### src/rtl/mdu_pkg.sv
// mdu_pkg: opcodes, FSM state encoding and opcode decode helpers shared by
// mult_div_unit and its controller.
package mdu_pkg;

    localparam logic [1:0] OP_MULTU = 2'b00;
    localparam logic [1:0] OP_MULT  = 2'b01;
    localparam logic [1:0] OP_DIVU  = 2'b10;
    localparam logic [1:0] OP_DIV   = 2'b11;

    typedef enum logic [1:0] {
        S_IDLE = 2'd0,
        S_CALC = 2'd1,
        S_FIX  = 2'd2,
        S_DONE = 2'd3
    } mdu_state_e;

    function automatic logic is_signed(input logic [1:0] op);
        return (op == OP_MULT) || (op == OP_DIV);
    endfunction

    function automatic logic is_div(input logic [1:0] op);
        return (op == OP_DIVU) || (op == OP_DIV);
    endfunction

endpackage

### src/rtl/mdu_controller.sv
// mdu_controller: sequencing FSM for mult_div_unit. Owns the iteration counter
// and derives busy/valid from state. MDU_EARLY_TERM_EN exposes the counter.
module mdu_controller
    import mdu_pkg::*;
#(
    parameter int W  = 32,
    parameter int CW = $clog2(W)
) (
    input  logic          clk_i,
    input  logic          rst_ni,
    input  logic          start_i,
    input  logic          div_zero_i,
    input  logic          mul_zero_i,
    input  logic          early_exit_i,
    output mdu_state_e    state_o,
    output logic          accept_o,
    output logic          busy_o,
`ifdef MDU_EARLY_TERM_EN
    output logic [CW-1:0] cnt_o,
`endif
    output logic          valid_o
);

    mdu_state_e    state_q, state_d;
    logic [CW-1:0] cnt_q, cnt_d;

    always_ff @(posedge clk_i or negedge rst_ni) begin
        if (!rst_ni) begin
            state_q <= S_IDLE;
            cnt_q   <= '0;
        end else begin
            state_q <= state_d;
            cnt_q   <= cnt_d;
        end
    end

    always_comb begin
        state_d  = state_q;
        cnt_d    = cnt_q;
        accept_o = 1'b0;
        case (state_q)
            S_IDLE: begin
                if (start_i) begin
                    accept_o = 1'b1;
                    cnt_d    = CW'(W - 1);
                    if (div_zero_i)
                        state_d = S_DONE;
                    else if (mul_zero_i)
                        state_d = S_FIX;
                    else
                        state_d = S_CALC;
                end
            end
            S_CALC: begin
                if ((cnt_q == '0) || early_exit_i)
                    state_d = S_FIX;
                else
                    cnt_d = cnt_q - 1'b1;
            end
            S_FIX:   state_d = S_DONE;
            default: state_d = S_IDLE;
        endcase
    end

    assign state_o = state_q;
    assign busy_o  = (state_q == S_CALC) || (state_q == S_FIX);
    assign valid_o = (state_q == S_DONE);
`ifdef MDU_EARLY_TERM_EN
    assign cnt_o   = cnt_q;
`endif

endmodule

### src/rtl/mult_div_unit.sv
// mult_div_unit: multi-cycle signed/unsigned multiply and divide with HI/LO
// result registers. Optional MDU_EARLY_TERM_EN shortens multiplies.
module mult_div_unit
    import mdu_pkg::*;
#(
    parameter int DATA_WIDTH = 32
) (
    input  logic                  CLK,
    input  logic                  RST,
    input  logic                  start,
    input  logic [1:0]            op,
    input  logic [DATA_WIDTH-1:0] Operand1,
    input  logic [DATA_WIDTH-1:0] Operand2,
    output logic [DATA_WIDTH-1:0] hi,
    output logic [DATA_WIDTH-1:0] lo,
    output logic                  busy,
    output logic                  valid,
    output logic                  div_by_zero
);

    localparam int W  = DATA_WIDTH;
    localparam int CW = $clog2(W);

    mdu_state_e     state;
    logic           accept, div_zero, mul_zero, early_exit;
    logic           div_op, sgn_op;
    logic [W-1:0]   mag1, mag2;

    logic           div_q, div_d;
    logic           res_neg_q, res_neg_d;
    logic           rem_neg_q, rem_neg_d;
    logic [W-1:0]   opnd_q, opnd_d;
    logic [2*W-1:0] acc_q, acc_d;
    logic [W:0]     rem_q, rem_d;
    logic [W-1:0]   hi_q, hi_d, lo_q, lo_d;
    logic           dbz_q, dbz_d;

    logic [W:0]     mul_sum;
    logic [W+1:0]   div_shift, div_diff;
    logic [2*W-1:0] prod;

    assign div_op   = is_div(op);
    assign sgn_op   = is_signed(op);
    assign mag1     = (sgn_op && Operand1[W-1]) ? -Operand1 : Operand1;
    assign mag2     = (sgn_op && Operand2[W-1]) ? -Operand2 : Operand2;
    assign div_zero = div_op && (Operand2 == '0);

`ifdef MDU_EARLY_TERM_EN
    logic [W-1:0]  mpl_q, mpl_d;
    logic [CW-1:0] skip_q, skip_d;
    logic [CW-1:0] cnt;

    // Shadow of the multiplier magnitude: once its unconsumed bits are zero the
    // remaining iterations would only shift, so FIX does that shift in one go.
    assign mul_zero   = !div_op && (Operand2 == '0);
    assign early_exit = (state == S_CALC) && !div_q && ((mpl_q >> 1) == '0);
    assign prod       = acc_q >> skip_q;

    always_comb begin
        mpl_d  = mpl_q;
        skip_d = skip_q;
        if (accept) begin
            mpl_d  = mag2;
            skip_d = '0;
        end else if (state == S_CALC) begin
            mpl_d = mpl_q >> 1;
            if (early_exit)
                skip_d = cnt;
        end
    end

    always_ff @(posedge CLK or negedge RST) begin
        if (!RST) begin
            mpl_q  <= '0;
            skip_q <= '0;
        end else begin
            mpl_q  <= mpl_d;
            skip_q <= skip_d;
        end
    end
`else
    assign mul_zero   = 1'b0;
    assign early_exit = 1'b0;
    assign prod       = acc_q;
`endif

    mdu_controller #(
        .W  (W),
        .CW (CW)
    ) u_ctrl (
        .clk_i        (CLK),
        .rst_ni       (RST),
        .start_i      (start),
        .div_zero_i   (div_zero),
        .mul_zero_i   (mul_zero),
        .early_exit_i (early_exit),
        .state_o      (state),
        .accept_o     (accept),
        .busy_o       (busy),
`ifdef MDU_EARLY_TERM_EN
        .cnt_o        (cnt),
`endif
        .valid_o      (valid)
    );

    // Multiply: add into the upper half, then shift the whole accumulator right.
    // Divide: the low half shifts the dividend out and the quotient in, while the
    // extra MSB of the subtraction is the borrow that selects restore.
    assign mul_sum   = {1'b0, acc_q[2*W-1:W]} + (acc_q[0] ? {1'b0, opnd_q} : '0);
    assign div_shift = {rem_q, acc_q[W-1]};
    assign div_diff  = div_shift - {2'b00, opnd_q};

    always_comb begin
        div_d     = div_q;
        res_neg_d = res_neg_q;
        rem_neg_d = rem_neg_q;
        opnd_d    = opnd_q;
        acc_d     = acc_q;
        rem_d     = rem_q;
        hi_d      = hi_q;
        lo_d      = lo_q;
        dbz_d     = dbz_q;
        if (accept) begin
            div_d     = div_op;
            res_neg_d = sgn_op && (Operand1[W-1] ^ Operand2[W-1]);
            rem_neg_d = sgn_op && Operand1[W-1];
            opnd_d    = div_op ? mag2 : mag1;
            acc_d     = {{W{1'b0}}, (div_op ? mag1 : mag2)};
            rem_d     = '0;
            dbz_d     = 1'b0;
            if (div_zero) begin
                hi_d  = Operand1;
                lo_d  = '1;
                dbz_d = 1'b1;
            end
        end else if (state == S_CALC) begin
            if (div_q) begin
                rem_d          = div_diff[W+1] ? div_shift[W:0] : div_diff[W:0];
                acc_d[W-1:0]   = {acc_q[W-2:0], ~div_diff[W+1]};
            end else begin
                acc_d = {mul_sum, acc_q[W-1:1]};
            end
        end else if (state == S_FIX) begin
            if (div_q) begin
                lo_d = res_neg_q ? -acc_q[W-1:0] : acc_q[W-1:0];
                hi_d = rem_neg_q ? -rem_q[W-1:0] : rem_q[W-1:0];
            end else begin
                {hi_d, lo_d} = res_neg_q ? -prod : prod;
            end
        end
    end

    always_ff @(posedge CLK or negedge RST) begin
        if (!RST) begin
            div_q     <= 1'b0;
            res_neg_q <= 1'b0;
            rem_neg_q <= 1'b0;
            opnd_q    <= '0;
            acc_q     <= '0;
            rem_q     <= '0;
            hi_q      <= '0;
            lo_q      <= '0;
            dbz_q     <= 1'b0;
        end else begin
            div_q     <= div_d;
            res_neg_q <= res_neg_d;
            rem_neg_q <= rem_neg_d;
            opnd_q    <= opnd_d;
            acc_q     <= acc_d;
            rem_q     <= rem_d;
            hi_q      <= hi_d;
            lo_q      <= lo_d;
            dbz_q     <= dbz_d;
        end
    end

    assign hi          = hi_q;
    assign lo          = lo_q;
    assign div_by_zero = dbz_q;

endmodule
### config.mk
export PLATFORM = ihp-sg13g2
export DESIGN_NAME = mult_div_unit
export DESIGN_NICKNAME = d
export VERILOG_FILES = /design/src/rtl/mdu_pkg.sv /design/src/rtl/mdu_controller.sv /design/src/rtl/mult_div_unit.sv
export SDC_FILE = /design/constraint.sdc
export NUM_CORES = 1
export LEC_CHECK = 0
export BUFFER_PORTS_ARGS = -buffer_cell sg13g2_buf_4
export CAP_MARGIN = 20
export CELL_PAD_IN_SITES_DETAIL_PLACEMENT = 1
export CELL_PAD_IN_SITES_GLOBAL_PLACEMENT = 2
export CORE_ASPECT_RATIO = 1.1
export CORE_MARGIN = 24
export CORE_UTILIZATION = 39
export DETAILED_ROUTE_END_ITERATION = 10
export GPL_ROUTABILITY_DRIVEN = 0
export GPL_TIMING_DRIVEN = 0
export HOLD_SLACK_MARGIN = 0.1
export PLACE_DENSITY = 0.9
export SLEW_MARGIN = 0
export SYNTH_ARGS = -nofsm -noshare
export SYNTH_HDL_FRONTEND = slang
export SYNTH_SLANG_ARGS = --single-unit
export TNS_END_PERCENT = 5
### constraint.sdc
create_clock -name CLK -period 3.4 [get_ports CLK]
set_clock_uncertainty 0.05 [all_clocks]
set_input_delay 0.34 -clock CLK [delete_from_list [all_inputs] [get_ports CLK]]
set_output_delay 0.34 -clock CLK [all_outputs]
set_load 0.05 [all_outputs]
### ihp-sg13g2_excerpts/config.mk
# From ihp-sg13g2/config.mk (excerpt)
# A value set with ?= is a default, which the design's own settings replace.
export DONT_USE_CELLS += \
sg13g2_lgcp_1 \
sg13g2_sighold \
sg13g2_slgcp_1 \
sg13g2_dfrbp_2
export MIN_ROUTING_LAYER    ?= Metal2
export MAX_ROUTING_LAYER    ?= Metal5
### ihp-sg13g2_excerpts/tech.lef
# From ihp-sg13g2/lef/sg13g2_tech.lef (excerpt)
LAYER Metal1
  TYPE ROUTING ;
  DIRECTION HORIZONTAL ;
  PITCH 0.42 ;
  WIDTH 0.16 ;
END Metal1
LAYER Metal2
  TYPE ROUTING ;
  DIRECTION VERTICAL ;
  PITCH 0.48 ;
  WIDTH 0.20 ;
END Metal2
LAYER Metal3
  TYPE ROUTING ;
  DIRECTION HORIZONTAL ;
  PITCH 0.42 ;
  WIDTH 0.20 ;
END Metal3
LAYER Metal4
  TYPE ROUTING ;
  DIRECTION VERTICAL ;
  PITCH 0.48 ;
  WIDTH 0.20 ;
END Metal4
LAYER Metal5
  TYPE ROUTING ;
  DIRECTION HORIZONTAL ;
  PITCH 0.42 ;
  WIDTH 0.20 ;
END Metal5
# From ihp-sg13g2/lef/sg13g2_stdcell.lef (excerpt)
SITE CoreSite
  CLASS CORE ;
  SIZE 0.48 BY 3.78 ;
END CoreSite
### ihp-sg13g2_excerpts/setRC.tcl
# From ihp-sg13g2/setRC.tcl (excerpt)
# Resistance in kohm and capacitance in pF, per um of wire. Final timing uses extracted values instead.
set_layer_rc -layer Metal2 -resistance 2.53519E-03 -capacitance 1.69121E-04
set_layer_rc -layer Metal3 -resistance 1.54329E-03 -capacitance 1.82832E-04
set_layer_rc -layer Metal4 -resistance 6.31424E-04 -capacitance 1.66454E-04
set_layer_rc -layer Metal5 -resistance 6.84051E-04 -capacitance 8.57431E-05
set_wire_rc -signal -resistance 2.07259E-03 -capacitance 1.73072E-04
set_wire_rc -clock -resistance 2.48603E-03 -capacitance 1.44812E-04
### ihp-sg13g2_excerpts/cells.lib
/* An excerpt, not the whole library; the values are those that the flow read. Cells: for some kinds
   of gate, the type with the most total area after synthesis of run 1. It also covers part of the
   worst setup path after synthesis of run 1. Some of that path's arcs have their delay table, in
   full. Everything else is left out. */
/* ihp-sg13g2/lib/sg13g2_stdcell_typ_1p20V_25C.lib */
library (sg13g2_stdcell_typ_1p20V_25C) {
  delay_model : table_lookup;
  capacitive_load_unit (1,pf);
  leakage_power_unit : "1pW";
  time_unit : "1ns";
  voltage_unit : "1V";
  input_threshold_pct_fall : 50;
  input_threshold_pct_rise : 50;
  nom_temperature : 25;
  nom_voltage : 1.2;
  output_threshold_pct_fall : 50;
  output_threshold_pct_rise : 50;
  slew_lower_threshold_pct_fall : 20;
  slew_lower_threshold_pct_rise : 20;
  slew_upper_threshold_pct_fall : 80;
  slew_upper_threshold_pct_rise : 80;
  operating_conditions (sg13g2_stdcell_typ_1p20V_25C) {
    process : 1;
    temperature : 25;
    voltage : 1.2;
  }
  lu_table_template (TIMING_DELAY_7x7ds1) {
    variable_1 : input_net_transition;
    variable_2 : total_output_net_capacitance;
  }
  cell (sg13g2_and2_1) {
    area : 9.072;
    pin (X) {
      direction : "output";
      function : "(A*B)";
      max_capacitance : 0.3;
      timing () {
        related_pin : "B";
        timing_sense : positive_unate;
        timing_type : combinational;
        cell_rise (TIMING_DELAY_7x7ds1) {
          index_1 ("0.0186, 0.0966, 0.174, 0.3294, 0.6408, 1.263, 2.5074");
          index_2 ("0.001, 0.0234, 0.039, 0.0648, 0.108, 0.18, 0.3");
          values ( \
            "0.0708644, 0.139707, 0.183297, 0.254913, 0.374553, 0.573992, 0.906072", \
            "0.101782, 0.171414, 0.21506, 0.286705, 0.406499, 0.60576, 0.938076", \
            "0.12286, 0.19369, 0.237393, 0.309169, 0.428788, 0.628273, 0.960245", \
            "0.153264, 0.226618, 0.270243, 0.341977, 0.461873, 0.661303, 0.993491", \
            "0.194895, 0.275986, 0.319144, 0.390797, 0.510158, 0.709518, 1.04161", \
            "0.249501, 0.343695, 0.388548, 0.460117, 0.57928, 0.778562, 1.11102", \
            "0.321032, 0.436225, 0.485923, 0.559083, 0.679413, 0.879465, 1.2122" \
          );
        }
      }
    }
    pin (A) {
      direction : "input";
      capacitance : 0.00254256;
    }
    pin (B) {
      direction : "input";
      capacitance : 0.00253612;
    }
  }
  cell (sg13g2_buf_2) {
    area : 9.072;
    pin (X) {
      direction : "output";
      function : "A";
      max_capacitance : 0.6;
      timing () {
        related_pin : "A";
        timing_sense : positive_unate;
        timing_type : combinational;
        cell_rise (TIMING_DELAY_7x7ds1) {
          index_1 ("0.0186, 0.0966, 0.174, 0.3294, 0.6408, 1.263, 2.5074");
          index_2 ("0.001, 0.0468, 0.078, 0.1296, 0.216, 0.36, 0.6");
          values ( \
            "0.0560683, 0.126202, 0.169967, 0.241918, 0.362315, 0.562233, 0.895548", \
            "0.0935084, 0.164723, 0.20844, 0.280341, 0.400506, 0.601202, 0.934418", \
            "0.117733, 0.190429, 0.234213, 0.306203, 0.42641, 0.626761, 0.960431", \
            "0.152792, 0.229717, 0.272788, 0.344359, 0.46425, 0.664215, 0.997503", \
            "0.200937, 0.287749, 0.330368, 0.401223, 0.520785, 0.719891, 1.05289", \
            "0.26609, 0.368462, 0.411913, 0.48229, 0.601108, 0.800279, 1.13212", \
            "0.354724, 0.48041, 0.528316, 0.600564, 0.719995, 0.917843, 1.24889" \
          );
        }
      }
    }
    pin (A) {
      direction : "input";
      capacitance : 0.00261926;
    }
  }
  cell (sg13g2_dfrbpq_1) {
    area : 48.9888;
    cell_leakage_power : 510.516;
    pin (Q) {
      direction : "output";
      function : "IQ";
      max_capacitance : 0.3;
    }
    pin (CLK) {
      direction : "input";
      capacitance : 0.00276968;
    }
    pin (D) {
      direction : "input";
      capacitance : 0.00141962;
    }
    pin (RESET_B) {
      direction : "input";
      capacitance : 0.00508666;
    }
    ff (IQ,IQN) {
      clear : "RESET_B'";
      clocked_on : "CLK";
      next_state : "D";
    }
  }
  cell (sg13g2_o21ai_1) {
    area : 9.072;
    cell_leakage_power : 126.64;
    pin (Y) {
      direction : "output";
      function : "!((A1+A2)*B1)";
      max_capacitance : 0.3;
    }
    pin (A1) {
      direction : "input";
      capacitance : 0.00337155;
    }
    pin (A2) {
      direction : "input";
      capacitance : 0.0033406;
    }
    pin (B1) {
      direction : "input";
      capacitance : 0.00320963;
    }
  }
  cell (sg13g2_xnor2_1) {
    area : 14.5152;
    cell_leakage_power : 194.767;
    pin (Y) {
      direction : "output";
      function : "!(A^B)";
      max_capacitance : 0.3;
    }
    pin (A) {
      direction : "input";
      capacitance : 0.00562179;
    }
    pin (B) {
      direction : "input";
      capacitance : 0.00508831;
    }
  }
}
# Cells and area after synthesis of run 1, for the excerpt's cell types
[synth_cell_usage] lib_cell="dfrbpq_1" count=204 total_area_um2=9993.7
[synth_cell_usage] lib_cell="o21ai_1" count=353 total_area_um2=3202.4
[synth_cell_usage] lib_cell="xnor2_1" count=185 total_area_um2=2685.3
[synth_cell_usage] lib_cell="and2_1" count=53 total_area_um2=480.8
[synth_cell_usage] lib_cell="buf_2" count=23 total_area_um2=208.7
[synth_cell_usage] lib_cell="other types (30)" count=1667 total_area_um2=14702.7
[synth_cell_usage] lib_cell="total" count=2485 total_area_um2=31273.6

# Worst setup path after synthesis of run 1, arc by arc
# No wires, ideal clock.
[synth_launch] kind="in2reg" port_arrival_ns=0.3400
[synth_path_arcs] lib_cell="or2_1" arc="A to X" edges="fall to fall" input_slew_ns=0.0000 load_pF=0.0022 cell_delay_ns=0.0893 out_arrival_ns=0.4293
[synth_path_arcs] lib_cell="buf_1" arc="A to X" edges="fall to fall" input_slew_ns=0.0255 load_pF=0.0110 cell_delay_ns=0.0804 out_arrival_ns=0.5097
[synth_path_arcs] lib_cell="nor4_2" arc="D to Y" edges="fall to rise" input_slew_ns=0.0438 load_pF=0.0086 cell_delay_ns=0.1161 out_arrival_ns=0.6257
[synth_path_arcs] lib_cell="and3_1" arc="B to X" edges="rise to rise" input_slew_ns=0.1346 load_pF=0.0023 cell_delay_ns=0.1454 out_arrival_ns=0.7712
[synth_path_arcs] lib_cell="buf_1" arc="A to X" edges="rise to rise" input_slew_ns=0.0316 load_pF=0.0092 cell_delay_ns=0.0794 out_arrival_ns=0.8505
[synth_path_arcs] lib_cell="nand3_1" arc="B to Y" edges="rise to fall" input_slew_ns=0.0478 load_pF=0.0026 cell_delay_ns=0.0728 out_arrival_ns=0.9233
[synth_path_arcs] lib_cell="buf_2" arc="A to X" edges="fall to fall" input_slew_ns=0.0520 load_pF=0.0150 cell_delay_ns=0.0956 out_arrival_ns=1.0189
[synth_path_arcs] lib_cell="nor3_2" arc="B to Y" edges="fall to rise" input_slew_ns=0.0370 load_pF=0.0148 cell_delay_ns=0.1324 out_arrival_ns=1.1513
[synth_path_arcs] lib_cell="nand4_1" arc="C to Y" edges="rise to fall" input_slew_ns=0.1300 load_pF=0.0114 cell_delay_ns=0.1988 out_arrival_ns=1.3501
[synth_path_arcs] lib_cell="nor3_2" arc="C to Y" edges="fall to rise" input_slew_ns=0.1647 load_pF=0.0062 cell_delay_ns=0.1077 out_arrival_ns=1.4578
[synth_path_arcs] lib_cell="nand2b_1" arc="B to Y" edges="rise to fall" input_slew_ns=0.0965 load_pF=0.0108 cell_delay_ns=0.1078 out_arrival_ns=1.5656
[synth_path_arcs] lib_cell="or4_1" arc="D to X" edges="fall to fall" input_slew_ns=0.0813 load_pF=0.0026 cell_delay_ns=0.1676 out_arrival_ns=1.7333
[synth_path_arcs] lib_cell="buf_2" arc="A to X" edges="fall to fall" input_slew_ns=0.0408 load_pF=0.0111 cell_delay_ns=0.0850 out_arrival_ns=1.8183
[synth_path_arcs] lib_cell="or4_1" arc="D to X" edges="fall to fall" input_slew_ns=0.0310 load_pF=0.0036 cell_delay_ns=0.1547 out_arrival_ns=1.9730
[synth_path_arcs] lib_cell="buf_4" arc="A to X" edges="fall to fall" input_slew_ns=0.0438 load_pF=0.0173 cell_delay_ns=0.0859 out_arrival_ns=2.0589
[synth_path_arcs] lib_cell="nor4_2" arc="D to Y" edges="fall to rise" input_slew_ns=0.0291 load_pF=0.0048 cell_delay_ns=0.0887 out_arrival_ns=2.1476
[synth_path_arcs] lib_cell="and2_1" arc="A to X" edges="rise to rise" input_slew_ns=0.1050 load_pF=0.0027 cell_delay_ns=0.1060 out_arrival_ns=2.2535
[synth_path_arcs] lib_cell="buf_2" arc="A to X" edges="rise to rise" input_slew_ns=0.0280 load_pF=0.0142 cell_delay_ns=0.0808 out_arrival_ns=2.3344
[synth_path_arcs] lib_cell="and2_1" arc="B to X" edges="rise to rise" input_slew_ns=0.0410 load_pF=0.0039 cell_delay_ns=0.0885 out_arrival_ns=2.4229
[synth_path_arcs] lib_cell="buf_4" arc="A to X" edges="rise to rise" input_slew_ns=0.0329 load_pF=0.0198 cell_delay_ns=0.0939 out_arrival_ns=2.5168
[synth_path_arcs] lib_cell="nor2_2" arc="B to Y" edges="rise to fall" input_slew_ns=0.0375 load_pF=0.0110 cell_delay_ns=0.0390 out_arrival_ns=2.5558
[synth_path_arcs] lib_cell="buf_8" arc="A to X" edges="fall to fall" input_slew_ns=0.0351 load_pF=0.0296 cell_delay_ns=0.0810 out_arrival_ns=2.6368
[synth_path_arcs] lib_cell="buf_4" arc="A to X" edges="fall to fall" input_slew_ns=0.0271 load_pF=0.0301 cell_delay_ns=0.0867 out_arrival_ns=2.7235
[synth_path_arcs] lib_cell="a22oi_1" arc="B1 to Y" edges="fall to rise" input_slew_ns=0.0378 load_pF=0.0033 cell_delay_ns=0.0782 out_arrival_ns=2.8018
[synth_path_arcs] lib_cell="o21ai_1" arc="B1 to Y" edges="rise to fall" input_slew_ns=0.0844 load_pF=0.0014 cell_delay_ns=0.0502 out_arrival_ns=2.8520
[synth_path_end] arrival_time_ns=2.8520 required_ns=3.2237 setup_slack_ns=0.3718

==> results of run 1 <==
==> Yosys cell counts (19+ instances only) <==
cell type and count:
a21o_1 19, a21oi_1 213, a221oi_1 29, a22oi_1 31
and2_1 53, buf_1 269, buf_2 23, dfrbpq_1 204
inv_1 83, nand2_1 363, nand2b_1 51, nand3_1 33
nor2_1 231, nor2b_1 32, nor3_1 73, o21ai_1 353
or2_1 31, xnor2_1 185, xor2_1 99
==> power breakdown <==
part | switching, W | internal, W | total, W
Sequential | 0.000319 | 0.00467 | 0.00499
Clock | 0.000838 | 0.00142 | 0.00226
Combinational | 0.00602 | 0.00336 | 0.00938
Total | 0.00718 | 0.00944 | 0.0166
==> layout make-up <==
class                   count  area share, %
plain buffers             301           6.66
clock buffers              33           4.06
clock inverters             1         0.0295
inverters                  84           1.25
flip-flops and latches    204           27.1
multi-input cells        1888           50.2
repair buffers            376           10.7
==> path summary, 6_finish.rpt <==
check                                        end  cells after the start
max                           hi[15]$_DFFE_PN0P_                     22
min                            hi[2]$_DFFE_PN0P_                      3
max in group asynchronous     hi[13]$_DFFE_PN0P_                      6
min reg2reg                   hi[16]$_DFFE_PN0P_                      2
min in group asynchronous  rem_q[14]$_DFFE_PN0P_                      3
max reg2reg                   hi[15]$_DFFE_PN0P_                     22
==> logic make-up after synthesis <==
| family | Yosys count |
|---|---|
| compound gates | 646 |
| xor+xnor | 284 |
| buf+inv | 393 |
| flops | 204 |
| mux | 16 |
| simple gates | 942 |
==> critical path, cell delays in order, from the launching register on <==
cell	delay, ns
dfrbpq_2	0.18
buf_8	0.09
nor4_2	0.21
nand4_1	0.15
buf_2	0.11
nor4_2	0.17
and4_1	0.23
nand4_1	0.11
buf_2	0.11
nor4_2	0.21
and4_1	0.23
buf_8	0.09
nand2_2	0.05
or2_1	0.13
buf_8	0.10
nor4_2	0.18
buf_2	0.16
nand2b_1	0.08
or2_1	0.12
o21ai_1	0.13
xnor2_1	0.10
o21ai_1	0.15
nand2_1	0.07
==> metal layers <==
layer	part of all wire, %	up-vias
Metal4	8.5	37
Metal2	48	9605
Metal3	43	933
Metal1	-	9128
Metal5	0.45	-
==> repair_timing <==
item | in CTS | in global routing
pin swaps | 17 | 36
gates resized for setup | 28 | 73
setup buffers | 23 | 39
setup endpoints to repair | 118 | 108
==> registers in the layout (all words and copies together) (netlist names), 2 cells and up <==
| name | cells |
|---|---|
| acc_q | 64 |
| rem_q | 33 |
| hi | 32 |
| lo | 32 |
| opnd_q | 32 |
| u_ctrl.cnt_q | 5 |
| u_ctrl.state_o | 2 |
==> stage by stage <==
stage	cells	area, um^2
2_1_floorplan	2485	31300
3_3_place_gp	2606	33000
3_5_place_dp	2803	34500
4_1_cts	2857	36200
5_1_grt	2887	36900
6_report	2887	36900
==> key figures, run 1 <==
Worst hold path
  – Hold WC Path Type: input pin to flop
  – Hold_sp: Operand1[2]

Clock network
  – Clk buf depth: 3
  – Worst-skew pair later-pin latency: 0.27 ns
  – CTS Sinks: 204
  – Clock root buffer: buf_16
  – Clock Pin Slew Worst Setup and Hold Paths: 0.03 ns
  – H-tree depth: 2
  – CTS Hold Buffers Added: 0
  – TritonCTS Buffers: 31
  – CTS tree: done

Setup path
  – Worst-path maximum fanout: 7
  – Setup crit end kind: flop
  – Crit path launch: acc_q[0]$_DFFE_PN0P_
  – Startpoint Class: flop
  – Crit path DAT: approximately 3.5 ns
  – Reg2reg start: acc_q[0]$_DFFE_PN0P_
  – Reg2reg setup slack: about 0.046 ns
  – Worst path required time: ~3.5 ns
  – Kind of critical path: flop to flop

Global route
  – First-pass GRT wire length: 161 mm
  – Grt Metal2 use: 32.3%
  – Grt Metal4 use: under 10%
  – Total congestion overflow: 0
  – Vias in the first global route: 19300
  – Most Used Layer, Global Route: Metal2
  – Largest net degree at the start of global routing: 9
  – Global Route Usage Sum: between 10% and 20%
  – Metal3 Track Usage GR: between 20% and 30%
  – Antenna violations before repair: 1

Logic synthesis
  – Syn Inst Count: 2485
  – Xor/xnor share of the synthesized area: 13.2%
  – Main combinational cell family by area after synthesis: simple AND/OR/NAND/NOR gates
  – Ys Warns: 1
  – FF+latch count, synth: 204
  – Post-Syn Area: 31300 um^2
  – Netlist cell types: 35
  – Post-synth top flop: dfrbpq_1
  – Syn Nets: approximately 2600
  – Synth area leader: dfrbpq_1
  – Post-synthesis sequential area ratio: 32.0%
  – Simple-gate portion of the synthesized area: 24.9%
  – Synth top area cells: dfrbpq_1 32%, o21ai_1 10%, xnor2_1 8.6%, nand2_1 8.4%, buf_1 6.2%
  – Post-synthesis mux area share: less than 1%
  – Top-area cell type share of the netlist area: 32.0%
  – Compound-Gate Fraction of Synth Area: about a fifth
  – Avg Cell Area, Syn: roughly 13 um^2

Status
  – Status: completed

Floorplanning
  – Die Ht: 345 um
  – Full die area: 110000 um^2
  – I/O pin cnt: 136
  – Tapcells: 0
  – Die span in x: 318 um
  – CORE AREA: 78500 um^2
  – Initial core utilization: about 40%
  – Standard-cell rows: 77

Cells and area
  – Layout area overhead: 17.9%
  – Area of the multi-input gates: 18500 um^2
  – Share of layout cells above drive strength 1: approximately a tenth
  – # diodes: 0
  – Number of fillers in the final layout: about 5800
  – Most frequent cells in the layout: 467 x buf_1, 361 x nand2_1, 353 x o21ai_1, 228 x nor2_1, 206 x a21oi_1
  – Nets: 2955
  – Commonest non-fill, non-tap cell in the layout: buf_1
  – Final core occ: between 40% and 50%
  – Register Area: 10000 um^2

Detailed routing
  – Vias per cell: 6.82
  – Metal4 routed WL: a little under 10 mm
  – Metal2 WL: 55.5 mm
  – Metal3 wire len: just under 50 mm
  – Wire per inst: between 30 and 40 um
  – Total number of vias: 19700
  – Total Wirelength: around 110 mm
  – Remaining antenna violation count: 0
  – Drc violations: 0
  – DR pass1 iterations: 5
  – DR iter-0 viols: 1446

Job
  – Number of max-cap violations: 0

STA
  – RSZ-0062 raised after global routing: yes
  – Min Tclk post-route: 3.35 ns
  – Number of max-fanout violations in the final report: 0
  – Fin. Hold Viols: 0
  – TNS Setup: 0 ns
  – Slew @ Worst Pin: approximately 0.45 ns
  – Period utilization: a little over nine tenths
  – Fmax: 0.298 GHz
  – Final setup vio count: 0
  – Hold slack: roughly 0.25 ns
  – Final Max Tran Viols: 0
  – PnR worst setup slack: 0.0458 ns
  – Slew headroom: between 80% and 90%

Placement
  – Port Buf Inserts: 121
  – DP HPWL: about 95 mm
  – Pre-CTS worst setup slack: -1.13 ns

Power
  – Total power after layout: 0.0166 W
  – Leakage: roughly 2500 nW
  – Power Density: between 400 and 500 nW/um^2
  – Max IR drop VDD: 0.00774 V
(Power assumes the default switching activity.)
==> inputs of run 2 (changes only) <==
CTS_BUF_LIST = sg13g2_buf_8   (was not set)
==> key figures, run 2 (synthesis gave the netlist of run 1 again) <==
Setup path
  – Worst-path maximum fanout: 8 (+1)
  – Reg2reg end: hi[31]$_DFFE_PN0P_
  – Startpoint Class: input pin
  – Reg2reg setup slack: 0.03 ns (-0.02 ns)
  – Worst-case reg-to-reg path depth: 24 (+9.1%)
  – Kind of critical path: input pin to flop
  – Reg2reg start: acc_q[0]$_DFFE_PN0P_
  – Worst path required time: 3.50 ns (about the same)
  – Setup crit end kind: flop
  – Crit path DAT: 3.51 ns (+0.06 ns)

Job
  – Number of max-cap violations: 0 (unchanged)

Worst hold path
  – Hold_sp: Operand1[2]
  – Hold Path Sink: hi[2]$_DFFE_PN0P_
  – Hold WC Path Type: input pin to flop
  – Hold Path Depth: 3 (unchanged)

Global route
  – First-pass GRT wire length: 161 mm (-0.17%)
  – Total congestion overflow: 0 (unchanged)
  – Antenna violations before repair: 1 (unchanged)
  – Global Route Usage Sum: 13.3% (-0.025 points)
  – Largest net degree at the start of global routing: 9 (unchanged)
  – Vias in the first global route: 19300 (-0.18%)

Power
  – P_sw: 0.00701 W (-2.3%)
  – Max IR drop VDD: 0.00659 V (-15%)
  – Sw frac: 44.6% (+1.4 points)
  – Gate power share: 59.1% (+2.7 points)
  – Sequential share of power: 31.6% (+1.6 points)
  – Clock power share: 9.3% (-4.3 points)
  – Total power after layout: 0.0157 W (-5.4%)
  – Leakage: 2530 nW (+1.0%)
  – P_int: 0.00871 W (-7.8%)
  – Power Density: 436 nW/um^2 (-3.2%)

STA
  – RSZ-0062 raised after global routing: yes
  – Fin. Hold Viols: 0 (unchanged)
  – Final setup vio count: 1 (+1)
  – PnR worst setup slack: -0.00550 ns (-0.0513 ns)
  – Period utilization: 100% (+1.5 points)
  – Min Tclk post-route: 3.41 ns (+0.0513 ns)
  – Final Max Tran Viols: 0 (unchanged)
  – Fmax: 0.294 GHz (-1.5%)
  – Slew @ Worst Pin: 0.440 ns (-0.0126 ns)
  – Number of max-fanout violations in the final report: 0 (unchanged)
  – Slew headroom: 82.4% (+0.50 points)

Floorplanning
  – Standard-cell rows: 77 (unchanged)
  – Full die area: 110000 um^2 (unchanged)
  – I/O pin cnt: 136 (unchanged)
  – Die span in x: 318 um (unchanged)
  – Initial core utilization: 39.8% (unchanged)
  – Tapcells: 0 (unchanged)
  – Die Ht: 345 um (unchanged)
  – CORE AREA: 78500 um^2 (unchanged)

Placement
  – Pre-CTS worst setup slack: -1.13 ns (unchanged)
  – DP HPWL: 94.6 mm (unchanged)
  – Port Buf Inserts: 121 (unchanged)

Clock network
  – CTS Sinks: 204 (unchanged)
  – Clock Pin Slew Worst Setup and Hold Paths: 0.04 ns (about the same)
  – TritonCTS Buffers: 31 (unchanged)
  – Clock root buffer: buf_8
  – CTS tree: done
  – Worst-skew pair later-pin latency: 0.31 ns (+0.04 ns)
  – Clk buf depth: 3 (unchanged)
  – CTS Hold Buffers Added: 0 (unchanged)
  – H-tree depth: 2 (unchanged)

Detailed routing
  – DR iter-0 viols: 1582 (+9.4%)
  – Drc violations: 0 (unchanged)
  – Vias per cell: 6.82 (about the same)
  – Remaining antenna violation count: 0 (unchanged)
  – Wire per inst: 39.5 um (-0.82%)
  – DR pass1 iterations: 5 (unchanged)
  – Total Wirelength: 114 mm (-0.78%)
  – Total number of vias: 19700 (+0.015%)

Status
  – Failing checks: negative setup slack
  – Status: finished, violations left

Cells and area
  – Commonest non-fill, non-tap cell in the layout: buf_1
  – Nets: 2955 (unchanged)
  – # diodes: 0 (unchanged)
  – Most frequent cells in the layout: 473 x buf_1, 360 x nand2_1, 353 x o21ai_1, 229 x nor2_1, 207 x a21oi_1
  – Biggest regs: acc_q: 64 flops, rem_q: 33 flops
  – Max reg flops: 64 (unchanged)
  – Layout area overhead: 15.2%
  – Most flops, register: acc_q
  – Share of layout cells above drive strength 1: 9.94% (-0.21 points)
-- run 2: changes by cell type in the layout (fill, tap and decap cells not counted), sizes merged --
cell / change
buf: +1
-- run 2: layout make-up --
type / count / area [um^2]
sequential: 204 / 10000
inverter: 84 / 461
multi-input combinational: 1888 / 18500
timing repair buffer: 376 / 3820
buffer: 301 / 2420
clock buffer: 34 / 802
fill: 5881 / 42500
clock inverter: 1 / 5.44
-- run 2: worst max-delay path, stage by stage --
cell and delay [ns]:
buf_4 0.07, or2_1 0.13, nor4_2 0.21, and3_2 0.23, nand3_1 0.08, buf_2 0.10, nor3_2 0.11, nand4_1 0.13
buf_4 0.12, nor3_2 0.16, nand2b_1 0.12, or4_1 0.25, or4_1 0.20, buf_4 0.09, nor4_2 0.17, buf_1 0.11
and2_2 0.15, and2_1 0.12, buf_8 0.08, nor2_2 0.04, buf_8 0.08, buf_8 0.09, buf_8 0.09, buf_8 0.09
a22oi_1 0.08, o21ai_1 0.06
-- run 2: power by group through the flow --
stage | logic [W] | registers, W | clock network (W)
after floorplan | 0.00522 | 0.00544 | 0
final | 0.00929 | 0.00498 | 0.00145
after detailed placement | 0.00890 | 0.00498 | 0
after CTS | 0.00902 | 0.00495 | 0.00144
after global routing | 0.0100 | 0.00503 | 0.00153
after global placement | 0.00820 | 0.00497 | 0
-- run 2: per-stage QoR --
| step | std cells | setup TNS (ns) | cell area (um^2) | utilization [%] | hold slack [ns] |
|---|---|---|---|---|---|
| final | 2888 | -0.00550 | 36000 | 45.9 | 0.210 |
| after global routing | 2888 | -1.08 | 36000 | 45.9 | 0.196 |
| after CTS | 2858 | -0.0328 | 35500 | 45.2 | 0.184 |
| after detailed placement | 2803 | -68.81 | 34500 | 43.9 | 0.247 |
| after global placement | 2606 | -37.60 | 33000 | 42.1 | 0.230 |
| after floorplan | 2485 | 0 | 31300 | - | 0.237 |
-- run 2: worst max path at each step --
stage / to / start
finish: hi[22]$_DFFE_PN0P_ / Operand2[0]
global route: hi[18]$_DFFE_PN0P_ / acc_q[0]$_DFFE_PN0P_
detailed placement: hi[22]$_DFFE_PN0P_ / Operand2[1]
global placement: hi[13]$_DFFE_PN0P_ / Operand2[1]
floorplan: hi[22]$_DFFE_PN0P_ / Operand2[1]
CTS: hi[18]$_DFFE_PN0P_ / acc_q[0]$_DFFE_PN0P_
-- run 2: per-layer routing --
layer | GRT usage, % | up-vias | wire length (um)
Metal2 | 32.1 | 9572 | 55100
Metal4 | 1.80 | 38 | 9350
Metal3 | 20.4 | 953 | 48900
Metal1 | - | 9143 | -
Metal5 | 0.170 | - | 576
-- run 2: timing repair --
item	CTS	global route
setup endpoints to repair	118	108
setup buffers	23	40
resized for setup	28	59
pin swaps	17	35
==> inputs of run 3 (changes only) <==
clock period = 3.8 ns   (was 3.4 ns; I/O delays follow)
==> key figures, run 3 (synthesis gave the netlist of run 1 again) <==
Status
  – Status: completed

Cells and area
  – Most flops, register: acc_q
  – Layout area overhead: 13.3%
  – Fin area: 35400 um^2 (-1.6%)
  – Commonest non-fill, non-tap cell in the layout: buf_1
  – Biggest regs: acc_q: 64 flops, rem_q: 33 flops
  – Layout Cells excl Fill: 2852 (-1.2%)
  – Most frequent cells in the layout: 460 x buf_1, 363 x nand2_1, 353 x o21ai_1, 230 x nor2_1, 213 x a21oi_1
  – Share of layout cells above drive strength 1: 8.31% (-1.6 points)
  – Nets: 2919 (-1.2%)
  – Max reg flops: 64 (unchanged)
  – # diodes: 0 (unchanged)
  – Final core occ: 45.1% (-0.73 points)

Floorplanning
  – Standard-cell rows: 77 (unchanged)
  – Full die area: 110000 um^2 (unchanged)
  – Die span in x: 318 um (unchanged)
  – Die Ht: 345 um (unchanged)
  – Initial core utilization: 39.8% (unchanged)
  – I/O pin cnt: 136 (unchanged)
  – Tapcells: 0 (unchanged)
  – CORE AREA: 78500 um^2 (unchanged)

Global route
  – Total congestion overflow: 0 (unchanged)
  – First-pass GRT wire length: 161 mm (-0.33%)
  – Antenna violations before repair: 1 (unchanged)
  – Largest net degree at the start of global routing: 9 (unchanged)
  – Vias in the first global route: 19200 (-0.49%)
  – Global Route Usage Sum: 13.2% (-0.043 points)

Power
  – Power Density: 392 nW/um^2 (-10%)
  – Leakage: 2570 nW (+1.2%)
  – Gate power share: 58.8% (-0.3 points)
  – Clock power share: 9.4% (about the same)
  – Max IR drop VDD: 0.00559 V (-15%)
  – P_sw: 0.00623 W (-11%)
  – Sw frac: 44.8% (+0.17 points)
  – Sequential share of power: 31.8% (+0.2 points)
  – P_int: 0.00768 W (-12%)

Setup path
  – Slowest CP cell: nor4_2
  – Kind of critical path: input pin to flop
  – Setup crit end kind: flop
  – Startpoint Class: input pin
  – Crit path DAT: 3.80 ns (+0.29 ns)
  – Slowest cell delay on critical path: 0.21 ns (-0.04 ns)
  – Worst-path maximum fanout: 8 (unchanged)
  – Worst path required time: 3.91 ns (+0.41 ns)
  – Most used cell along the critical path: buf_4
  – Critical path's top delay family: simple AND/OR/NAND/NOR gates
  – CP Buf/Inv Count: 13 (+3)

Clock network
  – Clock Pin Slew Worst Setup and Hold Paths: 0.04 ns (about the same)
  – Worst-skew pair later-pin latency: 0.31 ns (about the same)
  – Clk buf depth: 3 (unchanged)
  – Clock root buffer: buf_8
  – TritonCTS Buffers: 31 (unchanged)
  – H-tree depth: 2 (unchanged)
  – CTS Sinks: 204 (unchanged)
  – CTS tree: done

Placement
  – Port Buf Inserts: 121 (unchanged)
  – Dpl cells: 2803 (unchanged)
  – Placed inst area: 34500 um^2 (unchanged)
  – DP HPWL: 94.6 mm (unchanged)

Job
  – Number of max-cap violations: 0 (unchanged)

STA
  – RSZ-0062 raised after global routing: yes
  – TNS Setup: 0 ns (+0.00550 ns)
  – Min Tclk post-route: 3.69 ns
  – Slew headroom: 79.8% (-2.6 points)
  – Period utilization: between 90% and 100%
  – Final setup vio count: 0 (-1)
  – Fin. Hold Viols: 0 (unchanged)
  – Final Max Tran Viols: 0 (unchanged)
  – Slew @ Worst Pin: 0.506 ns (+0.0653 ns)
  – Number of max-fanout violations in the final report: 0 (unchanged)
  – Hold slack: 0.250 ns (+0.0406 ns)
  – Fmax: 0.271 GHz

Worst hold path
  – Hold WC Path Type: input pin to flop

Detailed routing
  – DR iter-0 viols: 1465 (-7.4%)
  – Total Wirelength: 113 mm (-0.67%)
  – Total number of vias: 19500 (-1.1%)
  – DR pass1 iterations: 5 (unchanged)
  – Vias per cell: 6.84 (+0.19%)
  – Wire per inst: 39.7 um (+0.59%)
  – Remaining antenna violation count: 0 (unchanged)
  – Drc violations: 0 (unchanged)
run 3: cell types whose count changed in the layout (fill, tap and decap cells not counted), sizes merged:
cell / before / now
buf: 711 / 675
run 3: layout make-up:
cell class                      instances  area [um^2]
Timing Repair Buffer                  332         3340
Fill cell                            5910        43100
Sequential cell                       204         9990
Buffer                                309         2460
Clock inverter                          1         5.44
Clock buffer                           34          802
Multi-Input combinational cell       1888        18400
Inverter                               84          459
run 3: tightest hold or removal path, cell delays in order:
cell     delay [ns]
buf_4          0.07
a21oi_1        0.07
a22oi_1        0.05
run 3: power by group through the flow:
stage	combinational [W]	sequential, W	clock [W]
after floorplan	0.00467	0.00487	0
after global placement	0.00734	0.00445	0
after detailed placement	0.00797	0.00446	0
after CTS	0.00803	0.00443	0.00128
after global routing	0.00885	0.00448	0.00137
final	0.00818	0.00443	0.00130
run 3: routing by layer:
metal   GRT usage [%]  routed length, um  up-vias  share of wire, %
Metal4           1.76              10000       22               8.9
Metal1              -                  -     9055                 -
Metal2           32.0              53900     9487                48
Metal5         0.0834                253        -              0.22
Metal3           20.5              49000      934                43
run 3: timing repair:
action	4_1_cts	5_1_grt
setup buffers	3	11
pin swaps	3	8
gates resized for setup	8	13
setup endpoints to repair	79	85
gates cloned	0	0
hold endpoints to repair	0	0
hold buffers	0	0
run 3: path summary, 6_finish.rpt:
check                                     start               endpoint  slack, ns  cells after the start
min                                 Operand1[2]      hi[2]$_DFFE_PN0P_       0.25                      3
min in group asynchronous                   RST  acc_q[57]$_DFFE_PN0P_       0.86                      3
min reg2reg                   hi[2]$_DFFE_PN0P_      hi[2]$_DFFE_PN0P_       0.26                      2
max                                 Operand2[0]     hi[22]$_DFFE_PN0P_       0.11                     29
max in group asynchronous                   RST  acc_q[41]$_DFFE_PN0P_       2.01                      6
max reg2reg                acc_q[0]$_DFFE_PN0P_     hi[18]$_DFFE_PN0P_       0.17                     21
run 3: stage by stage:
step	setup slack, ns	power, W
5_1_grt	-0.0451	0.0147
3_5_place_dp	-0.774	0.0124
2_1_floorplan	0.732	0.00954
6_report	0.107	0.0139
3_3_place_gp	-0.259	0.0118
4_1_cts	0.00303	0.0137
